$ cat src/rtl/alu_scheduler_if.sv
// Request/response bundle between the ALU requesters and alu_scheduler.
// Operand and op-code fields are packed per requester, requester i in the i-th slice.
interface alu_scheduler_if #(
    parameter int NUM_REQ = 4
);
    logic [NUM_REQ-1:0]    req_valid;
    logic [NUM_REQ-1:0]    req_ready;
    logic [NUM_REQ*32-1:0] req_a;
    logic [NUM_REQ*32-1:0] req_b;
    logic [NUM_REQ*5-1:0]  req_op;
    logic                  rsp_valid;
    logic                  rsp_ready;
    logic [1:0]            rsp_id;
    logic [63:0]           rsp_result;
    logic [3:0]            rsp_flags;
    logic                  rsp_err;

    modport master (
        output req_valid, req_a, req_b, req_op, rsp_ready,
        input  req_ready, rsp_valid, rsp_id, rsp_result, rsp_flags, rsp_err
    );

    modport slave (
        input  req_valid, req_a, req_b, req_op, rsp_ready,
        output req_ready, rsp_valid, rsp_id, rsp_result, rsp_flags, rsp_err
    );
endinterface

$ cat src/rtl/alu_scheduler.sv
// Round-robin scheduler sharing one multicycle ALU between up to four requesters;
// one operation in flight, result and flags returned over a valid/ready channel.
module alu_scheduler #(
    parameter int NUM_REQ   = 4,
    parameter int LAT_LOGIC = 1,
    parameter int LAT_MUL   = 2,
    parameter int LAT_FPU   = 3
) (
    input  logic           clk,
    input  logic           rst_n,
    alu_scheduler_if.slave bus,
    output logic [31:0]    alu_a,
    output logic [31:0]    alu_b,
    output logic [4:0]     alu_ctrl,
    input  logic [63:0]    alu_result,
    input  logic           alu_v,
    input  logic           alu_c,
    input  logic           alu_z,
    input  logic           alu_n
);
    typedef enum logic [1:0] {
        ST_IDLE = 2'd0,
        ST_EXEC = 2'd1,
        ST_RESP = 2'd2
    } state_t;

    state_t      state_r;
    state_t      state_nxt_s;
    logic [1:0]  rr_ptr_r;
    logic [1:0]  grant_id_s;
    logic        grant_valid_s;
    logic        accept_s;
    logic        legal_s;
    int          best_off_s;
    logic [4:0]  op_arr_s [NUM_REQ];
    logic [31:0] a_arr_s  [NUM_REQ];
    logic [31:0] b_arr_s  [NUM_REQ];
    logic [4:0]  grant_op_s;
    logic [7:0]  cnt_r;
    logic [1:0]  rsp_id_r;
    logic [63:0] rsp_result_r;
    logic [3:0]  rsp_flags_r;
    logic        rsp_err_r;
    logic [31:0] alu_a_r;
    logic [31:0] alu_b_r;
    logic [4:0]  alu_ctrl_r;

    function automatic logic op_legal(input logic [4:0] op);
        case (op)
            5'b00000, 5'b00001, 5'b00010, 5'b00011,
            5'b00100, 5'b00101, 5'b00110, 5'b00111,
            5'b10000, 5'b10001: op_legal = 1'b1;
            default:            op_legal = 1'b0;
        endcase
    endfunction

    function automatic logic [7:0] op_latency(input logic [4:0] op);
        case (op)
            5'b00010:           op_latency = 8'(LAT_MUL);
            5'b10000, 5'b10001: op_latency = 8'(LAT_FPU);
            default:            op_latency = 8'(LAT_LOGIC);
        endcase
    endfunction

    // Split the packed request buses into per-requester fields.
    always_comb begin
        for (int j = 0; j < NUM_REQ; j++) begin
            op_arr_s[j] = bus.req_op[5*j +: 5];
            a_arr_s[j]  = bus.req_a[32*j +: 32];
            b_arr_s[j]  = bus.req_b[32*j +: 32];
        end
    end

    // Round-robin pick: the valid requester closest above rr_ptr (modulo NUM_REQ) wins.
    always_comb begin
        best_off_s = NUM_REQ;
        grant_id_s = 2'd0;
        for (int j = 0; j < NUM_REQ; j++) begin
            if (bus.req_valid[j] && (((j + NUM_REQ - int'(rr_ptr_r)) % NUM_REQ) < best_off_s)) begin
                best_off_s = (j + NUM_REQ - int'(rr_ptr_r)) % NUM_REQ;
                grant_id_s = 2'(j);
            end else begin
                grant_id_s = grant_id_s;
            end
        end
        grant_valid_s = (best_off_s < NUM_REQ);
        grant_op_s    = op_arr_s[grant_id_s];
        legal_s       = op_legal(grant_op_s);
    end

    // State register.
    always_ff @(posedge clk or negedge rst_n) begin
        if (!rst_n) begin
            state_r <= ST_IDLE;
        end else begin
            state_r <= state_nxt_s;
        end
    end

    // Next-state logic; illegal ops skip EXEC and answer straight away.
    always_comb begin
        state_nxt_s = state_r;
        case (state_r)
            ST_IDLE: begin
                if (accept_s) state_nxt_s = legal_s ? ST_EXEC : ST_RESP;
                else          state_nxt_s = ST_IDLE;
            end
            ST_EXEC: begin
                if (cnt_r == 8'd1) state_nxt_s = ST_RESP;
                else               state_nxt_s = ST_EXEC;
            end
            ST_RESP: begin
                if (bus.rsp_ready) state_nxt_s = ST_IDLE;
                else               state_nxt_s = ST_RESP;
            end
            default: state_nxt_s = ST_IDLE;
        endcase
    end

    // Outputs decoded from state: grants are offered only while idle.
    always_comb begin
        accept_s = (state_r == ST_IDLE) && grant_valid_s;
        if (accept_s) begin
            bus.req_ready = {{(NUM_REQ-1){1'b0}}, 1'b1} << grant_id_s;
        end else begin
            bus.req_ready = '0;
        end
        bus.rsp_valid = (state_r == ST_RESP);
    end

    // Datapath: operand load on accept, latency countdown, result capture.
    always_ff @(posedge clk or negedge rst_n) begin
        if (!rst_n) begin
            rr_ptr_r     <= 2'd0;
            cnt_r        <= 8'd0;
            rsp_id_r     <= 2'd0;
            rsp_result_r <= 64'd0;
            rsp_flags_r  <= 4'd0;
            rsp_err_r    <= 1'b0;
            alu_a_r      <= 32'd0;
            alu_b_r      <= 32'd0;
            alu_ctrl_r   <= 5'd0;
        end else begin
            case (state_r)
                ST_IDLE: begin
                    if (accept_s) begin
                        rr_ptr_r <= 2'((int'(grant_id_s) + 1) % NUM_REQ);
                        rsp_id_r <= grant_id_s;
                        if (legal_s) begin
                            alu_a_r    <= a_arr_s[grant_id_s];
                            alu_b_r    <= b_arr_s[grant_id_s];
                            alu_ctrl_r <= grant_op_s;
                            cnt_r      <= op_latency(grant_op_s);
                        end else begin
                            rsp_err_r    <= 1'b1;
                            rsp_result_r <= 64'd0;
                            rsp_flags_r  <= 4'd0;
                        end
                    end
                end
                ST_EXEC: begin
                    cnt_r <= cnt_r - 8'd1;
                    if (cnt_r == 8'd1) begin
                        rsp_result_r <= alu_result;
                        rsp_flags_r  <= {alu_v, alu_c, alu_z, alu_n};
                        rsp_err_r    <= 1'b0;
                    end
                end
                default: begin
                    cnt_r <= cnt_r;
                end
            endcase
        end
    end

    assign bus.rsp_id     = rsp_id_r;
    assign bus.rsp_result = rsp_result_r;
    assign bus.rsp_flags  = rsp_flags_r;
    assign bus.rsp_err    = rsp_err_r;
    assign alu_a          = alu_a_r;
    assign alu_b          = alu_b_r;
    assign alu_ctrl       = alu_ctrl_r;
endmodule

$ cat src/flat_wrapper.sv
// flat-port wrapper written by rule: the top's interface ports become plain ports
module alu_scheduler_flat 
#(
    parameter int NUM_REQ   = 4,
    parameter int LAT_LOGIC = 1,
    parameter int LAT_MUL   = 2,
    parameter int LAT_FPU   = 3
)
  (clk, rst_n, alu_a, alu_b, alu_ctrl, alu_result, alu_v, alu_c, alu_z, alu_n, bus_req_valid, bus_req_a, bus_req_b, bus_req_op, bus_rsp_ready, bus_req_ready, bus_rsp_valid, bus_rsp_id, bus_rsp_result, bus_rsp_flags, bus_rsp_err);
  alu_scheduler_if #(.NUM_REQ(NUM_REQ)) bus_i ();
  input  logic clk;
  input  logic rst_n;
  output logic [31:0] alu_a;
  output logic [31:0] alu_b;
  output logic [4:0] alu_ctrl;
  input  logic [63:0] alu_result;
  input  logic alu_v;
  input  logic alu_c;
  input  logic alu_z;
  input  logic alu_n;
  input wire logic [$bits(bus_i.req_valid)-1:0] bus_req_valid;
  input wire logic [$bits(bus_i.req_a)-1:0] bus_req_a;
  input wire logic [$bits(bus_i.req_b)-1:0] bus_req_b;
  input wire logic [$bits(bus_i.req_op)-1:0] bus_req_op;
  input wire logic [$bits(bus_i.rsp_ready)-1:0] bus_rsp_ready;
  output wire logic [$bits(bus_i.req_ready)-1:0] bus_req_ready;
  output wire logic [$bits(bus_i.rsp_valid)-1:0] bus_rsp_valid;
  output wire logic [$bits(bus_i.rsp_id)-1:0] bus_rsp_id;
  output wire logic [$bits(bus_i.rsp_result)-1:0] bus_rsp_result;
  output wire logic [$bits(bus_i.rsp_flags)-1:0] bus_rsp_flags;
  output wire logic [$bits(bus_i.rsp_err)-1:0] bus_rsp_err;
  assign bus_i.req_valid = bus_req_valid;
  assign bus_i.req_a = bus_req_a;
  assign bus_i.req_b = bus_req_b;
  assign bus_i.req_op = bus_req_op;
  assign bus_i.rsp_ready = bus_rsp_ready;
  assign bus_req_ready = bus_i.req_ready;
  assign bus_rsp_valid = bus_i.rsp_valid;
  assign bus_rsp_id = bus_i.rsp_id;
  assign bus_rsp_result = bus_i.rsp_result;
  assign bus_rsp_flags = bus_i.rsp_flags;
  assign bus_rsp_err = bus_i.rsp_err;
  alu_scheduler #(.NUM_REQ(NUM_REQ), .LAT_LOGIC(LAT_LOGIC), .LAT_MUL(LAT_MUL), .LAT_FPU(LAT_FPU)) u_core (.clk(clk), .rst_n(rst_n), .bus(bus_i), .alu_a(alu_a), .alu_b(alu_b), .alu_ctrl(alu_ctrl), .alu_result(alu_result), .alu_v(alu_v), .alu_c(alu_c), .alu_z(alu_z), .alu_n(alu_n));
endmodule
$ cat config.mk
export PLATFORM = asap7
export DESIGN_NAME = alu_scheduler_flat
export DESIGN_NICKNAME = d
export VERILOG_FILES = /design/src/rtl/alu_scheduler_if.sv /design/src/rtl/alu_scheduler.sv /design/src/flat_wrapper.sv
export SDC_FILE = /design/constraint.sdc
export NUM_CORES = 1
export LEC_CHECK = 0
export BUFFER_PORTS_ARGS = -buffer_cell BUFx2_ASAP7_75t_R
export CAP_MARGIN = 20
export CELL_PAD_IN_SITES_DETAIL_PLACEMENT = 0
export CELL_PAD_IN_SITES_GLOBAL_PLACEMENT = 2
export CORE_MARGIN = 2
export CORE_UTILIZATION = 32
export CORNER = TC
export CTS_CLUSTER_SIZE = 8
export DETAILED_ROUTE_END_ITERATION = 10
export HOLD_SLACK_MARGIN = 8.0
export MAX_ROUTING_LAYER = M5
export PLACE_DENSITY = 0.95
export REMOVE_ABC_BUFFERS = 1
export SLEW_MARGIN = 0
export SYNTH_ARGS = -nofsm -noshare
export SYNTH_HDL_FRONTEND = slang
export SYNTH_SLANG_ARGS = --single-unit
$ cat constraint.sdc
# times in ps, capacitances in fF
create_clock -name clk -period 850 [get_ports clk]
set_input_delay 170 -clock clk [delete_from_list [all_inputs] [get_ports clk]]
set_output_delay 170 -clock clk [all_outputs]
set_load 2 [all_outputs]
$ cat asap7_excerpts/config.mk
# From asap7/config.mk (excerpt)
# A value set with ?= is a default, which the design's own settings replace.
export DONT_USE_CELLS          = *x1p*_ASAP7* *xp*_ASAP7*
export DONT_USE_CELLS          += SDF* ICG*
export IO_PLACER_H             ?= M4
export IO_PLACER_V             ?= M5
export MIN_ROUTING_LAYER       ?= M2
export MIN_CLK_ROUTING_LAYER   ?= M4
export MAX_ROUTING_LAYER       ?= M7
$ cat asap7_excerpts/tech.lef
# From asap7/lef/asap7_tech_1x_201209.lef (excerpt)
LAYER M2
  TYPE ROUTING ;
  DIRECTION HORIZONTAL ;
  WIDTH 0.018 ;
  PITCH 0.045 0.036 ;
END M2
LAYER M3
  TYPE ROUTING ;
  DIRECTION VERTICAL ;
  PITCH 0.036 ;
  WIDTH 0.018 ;
END M3
LAYER M4
  TYPE ROUTING ;
  DIRECTION HORIZONTAL ;
  PITCH 0.048 ;
  WIDTH 0.024 ;
END M4
LAYER M5
  TYPE ROUTING ;
  DIRECTION VERTICAL ;
  PITCH 0.048 ;
  WIDTH 0.024 ;
END M5
LAYER M6
  TYPE ROUTING ;
  DIRECTION HORIZONTAL ;
  PITCH 0.064 ;
  WIDTH 0.032 ;
END M6
LAYER M7
  TYPE ROUTING ;
  DIRECTION VERTICAL ;
  PITCH 0.064 ;
  WIDTH 0.032 ;
  TYPE ROUTING ;
  DIRECTION VERTICAL ;
END M7
# From asap7/lef/asap7sc7p5t_28_R_1x_220121a.lef (excerpt)
SITE asap7sc7p5t
  CLASS CORE ;
  SIZE 0.054 BY 0.270 ;
END asap7sc7p5t
$ cat asap7_excerpts/setRC.tcl
# From asap7/setRC.tcl (excerpt)
# kohm/um and fF/um, for estimates until the routed wires are extracted.
set_layer_rc -layer M2 -resistance 4.62311E-02 -capacitance 1.84542E-01
set_layer_rc -layer M3 -resistance 3.63251E-02 -capacitance 1.53955E-01
set_layer_rc -layer M4 -resistance 2.03083E-02 -capacitance 1.89434E-01
set_layer_rc -layer M5 -resistance 1.93005E-02 -capacitance 1.71593E-01
set_layer_rc -layer M6 -resistance 1.18619E-02 -capacitance 1.76146E-01
set_layer_rc -layer M7 -resistance 1.25311E-02 -capacitance 1.47030E-01
set_wire_rc -signal -resistance 3.23151E-02 -capacitance 1.73323E-01
set_wire_rc -clock -resistance 5.13971E-02 -capacitance 1.44549E-01
$ cat asap7_excerpts/cells.lib
/* An excerpt, not the whole library; the values are those that the flow read. It holds, for a
   selection of cell families, the type with the most instances after synthesis (run 1). It also
   covers part of the worst setup path after synthesis (run 1). Some of that path's arcs have their
   delay table, in full. Of an arc's conditions, only those that set its delay on the path are kept.
   Further tables are examples, with their first few index points only. Units and nominal
   conditions, the same in each file, are given once. Everything else is left out. */
/* asap7/lib/NLDM/asap7sc7p5t_AO_RVT_TT_nldm_211120.lib.gz */
library (asap7sc7p5t_AO_RVT_TT_nldm_211120) {
  delay_model : table_lookup;
  capacitive_load_unit (1,ff);
  leakage_power_unit : "1pW";
  time_unit : "1ps";
  voltage_unit : "1V";
  nom_temperature : 25;
  nom_voltage : 0.7;
  operating_conditions (PVT_0P7V_25C) {
    process : 1;
    temperature : 25;
    voltage : 0.7;
  }
  cell (AO21x1_ASAP7_75t_R) {
    area : 0.08748;
    leakage_power () {
      value : 121.333;
    }
    pin (Y) {
      direction : output;
      function : "(A1 * A2) + (B)";
      max_capacitance : 46.08;
    }
    pin (A1) {
      direction : input;
      capacitance : 0.556025;
      rise_capacitance : 0.556025;
      fall_capacitance : 0.547479;
    }
    pin (A2) {
      direction : input;
      capacitance : 0.57002;
      rise_capacitance : 0.57002;
      fall_capacitance : 0.56961;
    }
    pin (B) {
      direction : input;
      capacitance : 0.570737;
      rise_capacitance : 0.56451;
      fall_capacitance : 0.570737;
    }
  }
}
/* asap7/lib/NLDM/asap7sc7p5t_INVBUF_RVT_TT_nldm_220122.lib.gz */
library (asap7sc7p5t_INVBUF_RVT_TT_nldm_211120) {
  lu_table_template (delay_template_7x7_x1) {
    variable_1 : input_net_transition;
    variable_2 : total_output_net_capacitance;
  }
  cell (BUFx2_ASAP7_75t_R) {
    area : 0.0729;
    pin (Y) {
      direction : output;
      function : "A";
      max_capacitance : 92.16;
      timing () {
        related_pin : "A";
        timing_sense : positive_unate;
        timing_type : combinational;
        cell_rise (delay_template_7x7_x1) {
          index_1 ("5, 10, 20, 40, 80, 160, 320");
          index_2 ("1.44, 2.88, 5.76, 11.52, 23.04, 46.08, 92.16");
          values ( \
            "17.1391, 20.4947, 26.5415, 38.1179, 60.9729, 106.576, 197.685", \
            "18.9382, 22.2233, 28.3809, 39.8884, 62.7182, 108.327, 199.436", \
            "22.2077, 25.515, 31.5351, 43.0399, 65.9169, 111.526, 202.637", \
            "27.6291, 31.04, 37.1229, 48.6769, 71.4952, 117.088, 208.215", \
            "34.9755, 38.488, 44.615, 56.2311, 79.1033, 124.755, 215.846", \
            "44.65, 48.4698, 54.6971, 66.3408, 89.2373, 135.164, 226.117", \
            "56.8816, 61.3067, 67.9985, 79.7046, 102.412, 148.057, 239.265" \
          );
        }
      }
    }
    pin (A) {
      direction : input;
      capacitance : 0.534279;
      rise_capacitance : 0.534279;
      fall_capacitance : 0.53423;
    }
  }
  cell (INVx1_ASAP7_75t_R) {
    area : 0.04374;
    leakage_power () {
      value : 51.1588;
    }
    pin (Y) {
      direction : output;
      function : "!A";
      max_capacitance : 46.08;
    }
    pin (A) {
      direction : input;
      capacitance : 0.619928;
      rise_capacitance : 0.619928;
      fall_capacitance : 0.619647;
    }
  }
}
/* asap7/lib/NLDM/asap7sc7p5t_OA_RVT_TT_nldm_211120.lib.gz */
library (asap7sc7p5t_OA_RVT_TT_nldm_211120) {
  lu_table_template (delay_template_7x7_x1) {
    variable_1 : input_net_transition;
    variable_2 : total_output_net_capacitance;
  }
  cell (OA211x2_ASAP7_75t_R) {
    area : 0.11664;
    pin (Y) {
      direction : output;
      function : "(A1 * B * C) + (A2 * B * C)";
      max_capacitance : 92.16;
      timing () {
        related_pin : "B";
        timing_sense : positive_unate;
        timing_type : combinational;
        when : "(A1 * A2 * C)";
        cell_fall (delay_template_7x7_x1) {
          index_1 ("5, 10, 20, 40, 80, 160, 320");
          index_2 ("1.44, 2.88, 5.76, 11.52, 23.04, 46.08, 92.16");
          values ( \
            "35.09, 39.0991, 45.5272, 56.2338, 75.6081, 113.393, 188.486", \
            "36.8354, 40.8781, 47.2683, 57.9714, 77.4708, 115.231, 190.341", \
            "40.1358, 44.159, 50.5925, 61.3056, 80.8182, 118.601, 193.693", \
            "47.7278, 51.6978, 58.1822, 68.9126, 88.4301, 126.244, 201.343", \
            "61.6576, 65.7377, 72.195, 82.9658, 102.491, 140.269, 215.308", \
            "82.877, 87.5061, 94.5731, 105.796, 125.486, 163.275, 238.28", \
            "113.474, 118.779, 126.622, 138.773, 158.961, 196.839, 271.905" \
          );
        }
      }
    }
    pin (A1) {
      direction : input;
      capacitance : 0.488092;
      rise_capacitance : 0.483123;
      fall_capacitance : 0.488092;
    }
    pin (A2) {
      direction : input;
      capacitance : 0.516908;
      rise_capacitance : 0.516651;
      fall_capacitance : 0.516908;
    }
    pin (B) {
      direction : input;
      capacitance : 0.393812;
      rise_capacitance : 0.393812;
      fall_capacitance : 0.387549;
    }
    pin (C) {
      direction : input;
      capacitance : 0.404454;
      rise_capacitance : 0.404454;
      fall_capacitance : 0.395856;
    }
  }
}
/* asap7/lib/NLDM/asap7sc7p5t_SEQ_RVT_TT_nldm_220123.lib */
library (asap7sc7p5t_SEQ_RVT_TT_nldm_220123) {
  power_lut_template (passive_power_template_7x1) {
    variable_1 : input_transition_time;
  }
  cell (DFFASRHQNx1_ASAP7_75t_R) {
    area : 0.37908;
    leakage_power () {
      value : 288.555;
    }
    pin (QN) {
      direction : output;
      function : "IQN";
      max_capacitance : 46.08;
    }
    pin (CLK) {
      direction : input;
      capacitance : 0.462899;
      rise_capacitance : 0.462899;
      fall_capacitance : 0.461096;
      internal_power () {
        when : "(!D * !RESETN * !SETN * !QN)";
        rise_power (passive_power_template_7x1) {
          index_1 ("5, 10");
          values ( \
            "0.267014, 0.264108" \
          );
        }
      }
    }
    pin (D) {
      direction : input;
      capacitance : 0.561679;
      rise_capacitance : 0.561679;
      fall_capacitance : 0.558755;
    }
    pin (RESETN) {
      direction : input;
      capacitance : 0.73979;
      rise_capacitance : 0.73979;
      fall_capacitance : 0.737324;
    }
    pin (SETN) {
      direction : input;
      capacitance : 1.07945;
      rise_capacitance : 1.07724;
      fall_capacitance : 1.07945;
    }
    ff (IQN,IQNN) {
      clear : "!SETN";
      clocked_on : "CLK";
      next_state : "!D";
      preset : "!RESETN";
    }
  }
}
/* asap7/lib/NLDM/asap7sc7p5t_SIMPLE_RVT_TT_nldm_211120.lib.gz */
library (asap7sc7p5t_SIMPLE_RVT_TT_nldm_211120) {
  lu_table_template (delay_template_7x7_x1) {
    variable_1 : input_net_transition;
    variable_2 : total_output_net_capacitance;
  }
  cell (AND2x2_ASAP7_75t_R) {
    area : 0.08748;
    leakage_power () {
      value : 149.786;
    }
    pin (Y) {
      direction : output;
      function : "(A * B)";
      max_capacitance : 92.16;
    }
    pin (A) {
      direction : input;
      capacitance : 0.483326;
      rise_capacitance : 0.483326;
      fall_capacitance : 0.470103;
    }
    pin (B) {
      direction : input;
      capacitance : 0.526322;
      rise_capacitance : 0.526025;
      fall_capacitance : 0.526322;
    }
  }
  cell (AND4x1_ASAP7_75t_R) {
    area : 0.10206;
    pin (Y) {
      direction : output;
      function : "(A * B * C * D)";
      max_capacitance : 46.08;
      timing () {
        related_pin : "D";
        timing_sense : positive_unate;
        timing_type : combinational;
        cell_rise (delay_template_7x7_x1) {
          index_1 ("5, 10, 20, 40, 80, 160, 320");
          index_2 ("0.72, 1.44, 2.88, 5.76, 11.52, 23.04, 46.08");
          values ( \
            "29.5886, 33.749, 40.7354, 53.0173, 76.1411, 121.677, 212.504", \
            "30.4969, 34.6569, 41.6379, 53.9234, 77.0467, 122.586, 213.414", \
            "32.0554, 36.2086, 43.1849, 55.4628, 78.6047, 124.145, 214.974", \
            "34.6562, 38.8643, 45.865, 58.1706, 81.3226, 126.866, 217.701", \
            "38.5655, 42.8539, 50.0161, 62.5208, 85.8363, 131.424, 222.226", \
            "44.3207, 48.7929, 56.1568, 68.806, 92.2608, 138.17, 229.015", \
            "52.2976, 57.1565, 64.9363, 77.9742, 101.703, 147.589, 238.849" \
          );
        }
      }
    }
    pin (A) {
      direction : input;
      capacitance : 0.59462;
      rise_capacitance : 0.593463;
      fall_capacitance : 0.59462;
    }
    pin (B) {
      direction : input;
      capacitance : 0.552521;
      rise_capacitance : 0.552521;
      fall_capacitance : 0.541169;
    }
    pin (C) {
      direction : input;
      capacitance : 0.549304;
      rise_capacitance : 0.549304;
      fall_capacitance : 0.53609;
    }
    pin (D) {
      direction : input;
      capacitance : 0.567779;
      rise_capacitance : 0.567779;
      fall_capacitance : 0.554802;
    }
  }
}
# --- The excerpt's cells in the synthesized netlist (run 1) ---
synth_cells_by_type:
  columns: ["cell", "n", "total_area_um2"]
  rows:
  - ["INVx1", 216, 9.448]
  - ["DFFASRHQNx1", 152, 57.620]
  - ["AND2x2", 76, 6.648]
  - ["AO21x1", 76, 6.648]
  - ["OA211x2", 74, 8.631]
  - ["BUFx2", 69, 5.030]
  - ["AND4x1", 4, 0.408]
  - ["other types (25)", 364, 44.294]
  - ["total", 1031, 138.729]

# --- Worst setup path after synthesis (run 1), arc by arc ---
# No wires, ideal clock.
synth_path_start:
  path_type: "in2out"
  port_arrival_ps: 170.0
synth_arcs:
  columns: ["cell", "arc", "edges", "input_slew_ps", "load_fF", "cell_delay_ps"]
  rows:
  - ["INVx1", "A -> Y", "rise -> fall", 0.0, 1.84, 7.9]
  - ["OA211x2", "B -> Y", "fall -> fall", 13.5, 1.65, 38.6]
  - ["OAI21x1", "A1 -> Y", "fall -> rise", 16.3, 5.87, 34.1]
  - ["BUFx2", "A -> Y", "rise -> rise", 57.5, 6.49, 41.9]
  - ["AND4x1", "D -> Y", "rise -> rise", 33.0, 2.54, 43.3]
synth_capture:
  t_arrival_ps: 335.8
  required_ps: 680.0
  slack_ps: 344.2

==> results of run 1 <==
## metrics by stage
step | TNS (ps) | cells
2_1_floorplan | -26773 | 1093
3_3_place_gp | 0 | 1751
3_5_place_dp | 0 | 1751
4_1_cts | 0 | 1783
5_1_grt | 0 | 1783
6_report | 0 | 1783
## routing by layer
| metal | routed length [um] | global-route usage | up-vias | part of all wire |
|---|---|---|---|---|
| M1 | - | - | 4541 | - |
| M5 | 312 | 0.03903 | 0 | 0.067 |
| M2 | 1668 | 0.1863 | 6350 | 0.36 |
| M3 | 1724 | 0.1352 | 1047 | 0.37 |
| M4 | 939 | 0.08054 | 191 | 0.20 |
| M7 | 0 | - | - | 0 |
| M6 | 0 | - | 0 | 0 |
## where the power goes
part	switching, W	total, W	internal, W
Combinational	0.000452	0.000770	0.000318
Sequential	0.0000348	0.000343	0.000308
Clock	0.0000860	0.000199	0.000113
## cell usage in the layout (no fill, tap or decap), types with 8 or more instances in the layout
master | Yosys | routed
NOR2x1_ASAP7_75t_R | 9 | 9
AO21x1_ASAP7_75t_R | 76 | 75
TIEHIx1_ASAP7_75t_R | 1 | 152
BUFx10_ASAP7_75t_R | 0 | 20
BUFx3_ASAP7_75t_R | 15 | 8
OAI21x1_ASAP7_75t_R | 8 | 8
AO32x1_ASAP7_75t_R | 68 | 68
AO21x2_ASAP7_75t_R | 10 | 11
AOI21x1_ASAP7_75t_R | 67 | 67
INVx1_ASAP7_75t_R | 216 | 216
AND2x2_ASAP7_75t_R | 76 | 76
NAND2x1_ASAP7_75t_R | 75 | 75
BUFx2_ASAP7_75t_R | 69 | 497
AOI211x1_ASAP7_75t_R | 65 | 65
OA211x2_ASAP7_75t_R | 74 | 74
DFFASRHQNx1_ASAP7_75t_R | 152 | 152
## sequential cells by signal (all words and copies together), names as in the netlist, 2 cells and up
register	count
u_core.bus.rsp_result	64
u_core.alu_a	32
u_core.alu_b	32
u_core.cnt_r	8
u_core.alu_ctrl	5
u_core.bus.rsp_flags	4
u_core.bus.rsp_id	2
u_core.rr_ptr_r	2
u_core.state_r	2
## worst paths after layout
check | start | slack, ps | to | cells after the start
worst max-delay path | bus_req_valid[1] | 205 | u_core.alu_b[22]$_DFFE_PN0P_ | 11
worst min-delay path | u_core.bus.rsp_err$_DFFE_PN0P_ | 58 | u_core.bus.rsp_err$_DFFE_PN0P_ | 1
worst max register to register | u_core.rr_ptr_r[0]$_DFFE_PN0P_ | 240 | u_core.alu_b[22]$_DFFE_PN0P_ | 9
min in group asynchronous | rst_n | 95 | u_core.bus.rsp_result[47]$_DFFE_PN0P_ | 1
worst min register to register | u_core.bus.rsp_err$_DFFE_PN0P_ | 58 | u_core.bus.rsp_err$_DFFE_PN0P_ | 1
max in group asynchronous | rst_n | 529 | u_core.bus.rsp_result[39]$_DFFE_PN0P_ | 2
## final cells by class
type / instances / area [um2] / share of cell area
tie: 152 / 6.648 / 0.03590
clock inverter: 7 / 0.8748 / 0.004723
inverter: 216 / 9.448 / 0.05101
timing repair buffer: 506 / 37.31 / 0.2014
sequential: 152 / 57.62 / 0.3111
tap: 152 / 4.432 / 0.02393
clock buffer: 25 / 4.549 / 0.02456
multi-input combinational: 573 / 64.33 / 0.3473
## logic make-up (layout without fill, tap and decap cells)
kind of cell,Yosys count,after routing,synth area share
other,1,152,0.0003153
DFF,152,152,0.4153
and+or+nand+nor,182,182,0.1166
AOI/OAI and AO/OA,391,391,0.3470
buffers and inverters,305,754,0.1208
## worst register-to-register path: stages, from the launching register on
cell                     delay, ps
DFFASRHQNx1_ASAP7_75t_R         82
AO221x1_ASAP7_75t_R             67
OAI21x1_ASAP7_75t_R             51
BUFx3_ASAP7_75t_R               54
AO21x1_ASAP7_75t_R              42
OA22x2_ASAP7_75t_R              34
AO21x2_ASAP7_75t_R              28
BUFx10_ASAP7_75t_R              36
AOI211x1_ASAP7_75t_R           168
AO21x2_ASAP7_75t_R              28
==> metrics, run 1 <==
outcome finished, violations left; violations in the final reports max-slew violations; critical path required time 910 ps; most frequent cell after synthesis INVx1_ASAP7_75t_R; Max H-tree Level 4; final-layout fill cell count 2214; Synth area leaders DFFASRHQNx1_ASAP7_75t_R, AOI211x1_ASAP7_75t_R, INVx1_ASAP7_75t_R; fraction of final layout cells with drive strength greater than 1 0.4384; cell area after placement 179.8 um2; type of element launching the critical path input pin; CP delay by family, top compound AO/OA/AOI/OAI gates; timing-limited maximum frequency 1551 MHz; n_diodes 0; Final Util 0.4353; number of hold violations in the final report 0; number of setup violations in the final report 0; DIE HEIGHT 24.82 um; floorplan die width 24.82 um; endpoint class of the critical path register; cell count after synthesis 1031; combined buffer and inverter count along the critical path 4; number of CTS-inserted buffers 17; CTS tree built; count of state elements after synthesis 152; stage delay of the slowest cell on the critical path 53 ps; DRC 0; min-delay worst type reg2reg; clk slew on worst S/H paths 17 ps; wire length of the first global-routing pass 6.663 mm; routed wire length 4.644 mm; Mean Syn Cell Area 0.1346 um2; maximum count of clock buffers along a single path 2; Cell Area, Synth 138.7 um2; Layout Skew 6.023 ps; post-detailed-route count of antenna-violating nets 0; total number of placement rows 76; critical path fanouts, max 142; Lkg Pwr 125.9 nW; largest vdd supply drop 3.314 mV; detailed placer's ending HPWL 3.698 mm; number of DRC violations after detailed-routing iteration 0 443; summed area of non-filler cells in the final layout 185.2 um2; critical setup path kind in2reg; unrepaired setup endpoints after global routing no; initial cell density of the core 0.3260; Max-Slew Margin vs Limit -0.2526; average vias per placed instance 6.803; power density relative to cell area 7083 nW/um2; ordered cell list for the critical path BUFx2 > INVx1 > AO221x1 > OAI21x1 > BUFx3 > AO21x1 > OA22x2 > AO21x2 > BUFx10 > AOI211x1 > AO21x2; quantity of I/O buffers inserted on ports 495; total power of the final layout 0.001312 W; dominant synthesized flop cell DFFASRHQNx1_ASAP7_75t_R; PostCTS Resize Cnt 0; Clk Tree Root Cell BUFx4_ASAP7_75t_R; max-slew violation total from the final report 78; Max Cap Violations 0; via total after detailed routing 12130; area enclosed by the die boundary 616.1 um2; placeable core region 425.5 um2; grt total ovfl 0; Routability Congestion 0.6697; largest area contributor in the netlist DFFASRHQNx1_ASAP7_75t_R; worst slack at placement 200.1 ps; number of global-route vias before repair 11100; postcts setup bufs 0; least setup slack across all paths after layout 205.4 ps; count of nets after finishing 1969; 1st-pass router iterations 4; fraction of post-synthesis cell area in the top cell type by area 0.4153; synthesis warning total 1; sequential area share after synthesis 0.4153; data arrival time of the worst path 705 ps; most prevalent standard cell on the critical path AO21x2_ASAP7_75t_R; maximum number of pins on one net before global-route repair 143; insertion delay of the later-clocked pin in the worst-skew pair 88 ps; number of library cell types mapped by synthesis 32; share of the clock period used by the worst path 0.7584; average detailed-routed wire length per instance 2.605 um; fraction of synthesis flops using an asynchronous set or reset pin 1.000; actual slew at the worst max-slew pin 400.8 ps; overall fraction of global-route tracks in use 0.1141; area overhead of the layout relative to synthesis 33.50%; number of sinks handled by clock tree synthesis 152; cts-stage hold buffer count 0; slowest stage cell, crit path BUFx3_ASAP7_75t_R; I/O pins 496; final hold slack 58.45 ps; most numerous cell types in the synthesized netlist INVx1_ASAP7_75t_R, DFFASRHQNx1_ASAP7_75t_R, AND2x2_ASAP7_75t_R, AO21x1_ASAP7_75t_R, NAND2x1_ASAP7_75t_R; time the worst path needs with I/O delays and setup 644.6 ps
No activity file was read; power rests on OpenSTA's default activity.
==> run 2, diff against run 1 <==
--- a/config.mk
+++ b/config.mk
@@ -10,13 +10,13 @@
 export CELL_PAD_IN_SITES_DETAIL_PLACEMENT = 0
 export CELL_PAD_IN_SITES_GLOBAL_PLACEMENT = 2
 export CORE_MARGIN = 2
-export CORE_UTILIZATION = 32
+export CORE_UTILIZATION = 27
 export CORNER = TC
 export CTS_CLUSTER_SIZE = 8
 export DETAILED_ROUTE_END_ITERATION = 10
 export HOLD_SLACK_MARGIN = 8.0
 export MAX_ROUTING_LAYER = M5
-export PLACE_DENSITY = 0.95
+export PLACE_DENSITY = 0.87
 export REMOVE_ABC_BUFFERS = 1
 export SLEW_MARGIN = 0
 export SYNTH_ARGS = -nofsm -noshare
==> constraint.sdc (replaced) <==
# times in ps, capacitances in fF
create_clock -name clk -period 559 [get_ports clk]
set_input_delay 111.8 -clock clk [delete_from_list [all_inputs] [get_ports clk]]
set_output_delay 111.8 -clock clk [all_outputs]
set_load 2 [all_outputs]
==> run 2 against run 1 <==
Net effect: the run now ends clean; combinational power increased by 55%; critical endpoint is now bus_req_ready[0]; sequential cell count unchanged; global-route usage decreased by 1.1 points; non-clock buffer count increased by 16; sequential share of layout area decreased by 0.70 points; clock skew increased by 1.5 ps; setup slack got worse by 120 ps; largest power group unchanged; critical path type is now reg2out; via count decreased by 1.3%; total power increased by 60%.
==> metrics, run 2 (synthesis results as in run 1) <==
maximum number of pins on one net before global-route repair 72; time the worst path needs with I/O delays and setup 474.6 ps; most frequent standard cell in the layout excluding fill and tap cells BUFx2_ASAP7_75t_R; maximum count of clock buffers along a single path 2; cts-stage hold buffer count 0; via total after detailed routing 11970; ordered cell list for the critical path AO21x1 > NAND2x1 > OA21x2 > BUFx3 > AOI211x1 > BUFx2; combined buffer and inverter count along the critical path 2; count of nets after finishing 1985; number of sinks handled by clock tree synthesis 152; grt total ovfl 0; overall fraction of global-route tracks in use 0.1034; 1st-pass router iterations 4; initial cell density of the core 0.2743; n_diodes 0; final-layout fill cell count 2512; area enclosed by the die boundary 711.1 um2; actual slew at the worst max-slew pin 227.3 ps; I/O pins 496; average detailed-routed wire length per instance 2.661 um; min-delay worst type in2async; final total negative setup slack 0 ps; PostCTS Resize Cnt 0; average vias per placed instance 6.601; Layout Skew 7.538 ps; critical path fanouts, max 45; max-slew violation total from the final report 0; critical setup path kind reg2out; unrepaired setup endpoints after global routing no; number of CTS-inserted buffers 17; CP delay by family, top compound AO/OA/AOI/OAI gates; number of DRC violations after detailed-routing iteration 0 379; summed area of non-filler cells in the final layout 189.5 um2; postcts setup bufs 0; DIE HEIGHT 26.67 um; type of element launching the critical path register; post-detailed-route count of antenna-violating nets 0; outcome finished clean; share of the clock period used by the worst path 0.8491; slowest stage cell, crit path DFFASRHQNx1_ASAP7_75t_R; cell area after placement 182.1 um2; DRC 0; Max Cap Violations 0; number of setup violations in the final report 0; total number of placement rows 83; Max H-tree Level 4; routed wire length 4.824 mm; placeable core region 505.8 um2; area overhead of the layout relative to synthesis 36.57%; quantity of I/O buffers inserted on ports 495; insertion delay of the later-clocked pin in the worst-skew pair 82 ps; Max-Slew Margin vs Limit 0.2897; top library cells by usage in the layout, fill and taps aside BUFx2_ASAP7_75t_R, INVx1_ASAP7_75t_R, DFFASRHQNx1_ASAP7_75t_R, TIEHIx1_ASAP7_75t_R, AND2x2_ASAP7_75t_R; flip-flop count of the largest register after layout 64; endpoint class of the critical path primary output; Clk Tree Root Cell BUFx8_ASAP7_75t_R; detailed placer's ending HPWL 3.947 mm; timing-limited maximum frequency 2107 MHz; fraction of final layout cells with drive strength greater than 1 0.4438; number of hold violations in the final report 0; floorplan die width 26.67 um; Routability Congestion 0.6314; number of global-route vias before repair 11280; clk slew on worst S/H paths 14 ps; data arrival time of the worst path 363 ps; power density relative to cell area 11100 nW/um2; stage delay of the slowest cell on the critical path 83 ps; largest vdd supply drop 4.805 mV; Lkg Pwr 132.4 nW; wire length of the first global-routing pass 6.894 mm; CTS tree built; critical path required time 447 ps
[run 2: cell types whose count changed in the layout (fill, tap and decap cells not counted), moves of 2 or more]
cell	delta
BUFx6f_ASAP7_75t_R	+4
BUFx2_ASAP7_75t_R	-2
BUFx16f_ASAP7_75t_R	+16
INVx3_ASAP7_75t_R	+2
BUFx3_ASAP7_75t_R	+12
BUFx10_ASAP7_75t_R	-19
[run 2: area by class of cell]
type	count	area, um2	share of cell area
multi-input cells	573	64.33	0.3395
tie cells	152	6.648	0.03509
clock buffers	21	5.934	0.03132
clock inverters	11	1.473	0.007772
repair buffers	522	39.18	0.2068
inverters	216	9.448	0.04987
well taps	166	4.841	0.02555
flip-flops and latches	152	57.62	0.3041
[run 2: where the power goes]
part           switching [W]  internal [W]
Clock               0.000154      0.000234
Sequential         0.0000502      0.000469
Combinational       0.000701      0.000493
Total               0.000906       0.00120
[run 2: through the flow]
stage               power [W]  worst slack, ps  hold WS, ps  cells    util
floorplan            0.001424           -609.9        56.18   1093       -
global placement     0.001728            71.45        59.15   1781  0.3599
detailed placement   0.001734            61.08        59.34   1781  0.3599
CTS                  0.002124            80.17        46.79   1813  0.3746
global route         0.002199            68.14        48.00   1813  0.3746
finish               0.002102            84.38        46.14   1813  0.3746
[run 2: layer usage]
| layer | vias to the layer above | share of wire | GRT usage | routed length, um |
|---|---|---|---|---|
| M6 | 0 | 0 | - | 0 |
| M1 | 4573 | - | - | - |
| M5 | 0 | 0.057 | 0.03013 | 275 |
| M7 | - | 0 | - | 0 |
| M3 | 940 | 0.38 | 0.1278 | 1841 |
| M2 | 6282 | 0.37 | 0.1689 | 1778 |
| M4 | 172 | 0.19 | 0.07088 | 929 |
[run 2: path summary, 6_finish.rpt]
check                                                from                                    end  slack (ps)  cells after the start
max                        u_core.rr_ptr_r[0]$_DFFE_PN0P_                       bus_req_ready[0]          84                      6
min                                                 rst_n  u_core.bus.rsp_result[22]$_DFFE_PN0P_          46                      1
max reg2reg                u_core.rr_ptr_r[0]$_DFFE_PN0P_  u_core.bus.rsp_result[60]$_DFFE_PN0P_         107                      8
min reg2reg                u_core.bus.rsp_err$_DFFE_PN0P_         u_core.bus.rsp_err$_DFFE_PN0P_          60                      1
max in group asynchronous                           rst_n  u_core.bus.rsp_result[43]$_DFFE_PN0P_         343                      2
min in group clk                            bus_rsp_ready            u_core.state_r[1]$_DFF_PN0_          51                      3
==> run 3, diff against run 2 <==
--- a/config.mk
+++ b/config.mk
@@ -10,13 +10,13 @@
 export CELL_PAD_IN_SITES_DETAIL_PLACEMENT = 0
 export CELL_PAD_IN_SITES_GLOBAL_PLACEMENT = 2
 export CORE_MARGIN = 2
-export CORE_UTILIZATION = 27
+export CORE_UTILIZATION = 30
 export CORNER = TC
 export CTS_CLUSTER_SIZE = 8
 export DETAILED_ROUTE_END_ITERATION = 10
 export HOLD_SLACK_MARGIN = 8.0
 export MAX_ROUTING_LAYER = M5
-export PLACE_DENSITY = 0.87
+export PLACE_DENSITY = 0.91
 export REMOVE_ABC_BUFFERS = 1
 export SLEW_MARGIN = 0
 export SYNTH_ARGS = -nofsm -noshare
==> constraint.sdc (replaced) <==
# times in ps, capacitances in fF
create_clock -name clk -period 460 [get_ports clk]
set_input_delay 92 -clock clk [delete_from_list [all_inputs] [get_ports clk]]
set_output_delay 92 -clock clk [all_outputs]
set_load 2 [all_outputs]
==> run 3 against run 2 <==
Net effect: total power is 23% higher; via count is 1.5% higher; clock power rose by 22%; critical path type is now reg2reg; highest routed layer unchanged.
==> metrics, run 3 (synthesis results as in run 1) <==
outcome finished clean; critical path fanouts, max 70; internal reg-to-reg setup slack 16 ps; number of CTS-inserted buffers 17; M3 track demand over resource in global routing 0.1370; largest vdd supply drop 5.791 mV; grt total ovfl 0; endpoint class of the critical path register; quantity of I/O buffers inserted on ports 495; overall fraction of global-route tracks in use 0.1099; I/O pins 496; final cell count without fillers 1815; type of element launching the critical path register; actual slew at the worst max-slew pin 227.2 ps; share of total power consumed by net switching 0.4277; placed insts 1780; maximum number of pins on one net before global-route repair 76; unrepaired setup endpoints after global routing no; post-detailed-route count of antenna-violating nets 0; Logic pwr share 0.572; DRC 0; average vias per placed instance 6.691; cts-stage hold buffer count 0; Lkg Pwr 134.6 nW; maximum count of clock buffers along a single path 2; Most Crowded Layer GR M2; min-delay worst type in2async; M4 GRT Util 0.06995; floorplan die width 25.50 um; number of setup violations in the final report 0; count of nets after finishing 1995; time the worst path needs with I/O delays and setup 443.6 ps; wire length of the first global-routing pass 6.818 mm; power density relative to cell area 13540 nW/um2; critical setup path kind reg2reg; number of sinks handled by clock tree synthesis 152; Routability Congestion 0.6222; reg-to-reg critical path startpoint u_core.rr_ptr_r[1]$_DFFE_PN0P_; n_diodes 0; Max-Slew Margin vs Limit 0.2901; via total after detailed routing 12150; clk slew on worst S/H paths 13 ps; total net switching power 0.001104 W; most frequent standard cell in the layout excluding fill and tap cells BUFx2_ASAP7_75t_R; part of the power in the clock network 0.183; Final Util 0.4167; fraction of final layout cells with drive strength greater than 1 0.4472; Max H-tree Level 4; routed wire length 4.675 mm; number of DRC violations after detailed-routing iteration 0 252; Clk Tree Root Cell BUFx8_ASAP7_75t_R; max-slew violation total from the final report 0; initial cell density of the core 0.3034; average detailed-routed wire length per instance 2.576 um; placeable core region 457.3 um2; fraction of M2 tracks used by global routing 0.1838; data arrival time of the worst path 502 ps; detailed placer's ending HPWL 3.855 mm; insertion delay of the later-clocked pin in the worst-skew pair 79 ps; total number of placement rows 79; 1st-pass router iterations 4; critical path required time 518 ps; number of hold violations in the final report 0; worst reg2reg path endpoint u_core.bus.rsp_result[9]$_DFFE_PN0P_; top library cells by usage in the layout, fill and taps aside BUFx2_ASAP7_75t_R, INVx1_ASAP7_75t_R, DFFASRHQNx1_ASAP7_75t_R, TIEHIx1_ASAP7_75t_R, AND2x2_ASAP7_75t_R; share of the clock period used by the worst path 0.9644; area overhead of the layout relative to synthesis 37.35%; number of global-route vias before repair 11440; Max Cap Violations 0; sequential fraction of design power 0.244; flip-flop count of the largest register after layout 64; Layout Skew 5.693 ps; area enclosed by the die boundary 650.5 um2; timing-limited maximum frequency 2254 MHz; CTS tree built; DIE HEIGHT 25.50 um; Internal Power 0.001476 W; R2R cell count 9
==> run 3: worst max path at each step <==
stage | startpoint | end | slack, ps | cells past startpoint
after floorplan | bus_req_valid[3] | u_core.cnt_r[1]$_DFFE_PN0P_ | -689 | 8
after global placement | bus_req_valid[1] | u_core.alu_a[14]$_DFFE_PN0P_ | 5 | 11
after detailed placement | bus_req_valid[1] | u_core.bus.rsp_result[9]$_DFFE_PN0P_ | -7 | 10
after CTS | u_core.rr_ptr_r[0]$_DFFE_PN0P_ | bus_req_ready[0] | 1 | 6
after global routing | u_core.rr_ptr_r[0]$_DFFE_PN0P_ | bus_req_ready[0] | 2 | 6
final | u_core.rr_ptr_r[1]$_DFFE_PN0P_ | u_core.bus.rsp_result[9]$_DFFE_PN0P_ | 16 | 9
==> run 3: what timing repair did <==
action                                 CTS  global route
setup endpoints to repair                0             1
gates resized for setup                  0             0
endpoints found under the hold margin    0             0
setup buffers                            0             3
==> run 3: worst max-delay path, cell delays in order (launching register included) <==
cell and delay [ps]:
DFFASRHQNx1_ASAP7_75t_R 87, OAI21x1_ASAP7_75t_R 15, AO221x1_ASAP7_75t_R 43, OAI21x1_ASAP7_75t_R 51, AO21x1_ASAP7_75t_R 39, OA22x2_ASAP7_75t_R 33, AO21x1_ASAP7_75t_R 27, OAI22x1_ASAP7_75t_R 15
BUFx10_ASAP7_75t_R 31, AO32x1_ASAP7_75t_R 45
==> run 3: power groups by stage <==
stage | sequential (W) | clock, W | combinational, W
floorplan | 0.000620 | 0 | 0.00108
global placement | 0.000636 | 0 | 0.00147
detailed placement | 0.000638 | 0 | 0.00148
CTS | 0.000631 | 0.000481 | 0.00148
global route | 0.000638 | 0.000495 | 0.00156
finish | 0.000630 | 0.000473 | 0.00148
==> run 3: metal layers <==
metal,vias to the layer above,routed length [um]
M1,4593,-
M2,6390,1702
M3,987,1795
M4,175,901
M5,0,276
M6,0,0
M7,-,0
==> run 3: stage by stage <==
stage                     setup WS (ps)  power, W  TNS, ps  cell area, um2  hold WS, ps
final                             16.36  0.002580        0           190.5        28.30
after global routing              1.606  0.002696        0           190.5        25.91
after CTS                         1.123  0.002596        0           190.3        29.10
after detailed placement         -7.166  0.002118   -233.2           182.8        58.90
after global placement            5.348  0.002109        0           182.8        58.54
after floorplan                  -689.1  0.001700   -72022           138.0        56.18
==> run 3: layout make-up <==
| class | instances | area [um2] |
|---|---|---|
| repair buffers | 532 | 40.46 |
| clock buffers | 21 | 5.963 |
| tie cells | 152 | 6.648 |
| fillers | 2355 | 266.7 |
| multi-input cells | 573 | 64.33 |
| flip-flops and latches | 152 | 57.62 |
| well taps | 158 | 4.607 |
| inverters | 216 | 9.448 |
| clock inverters | 11 | 1.473 |
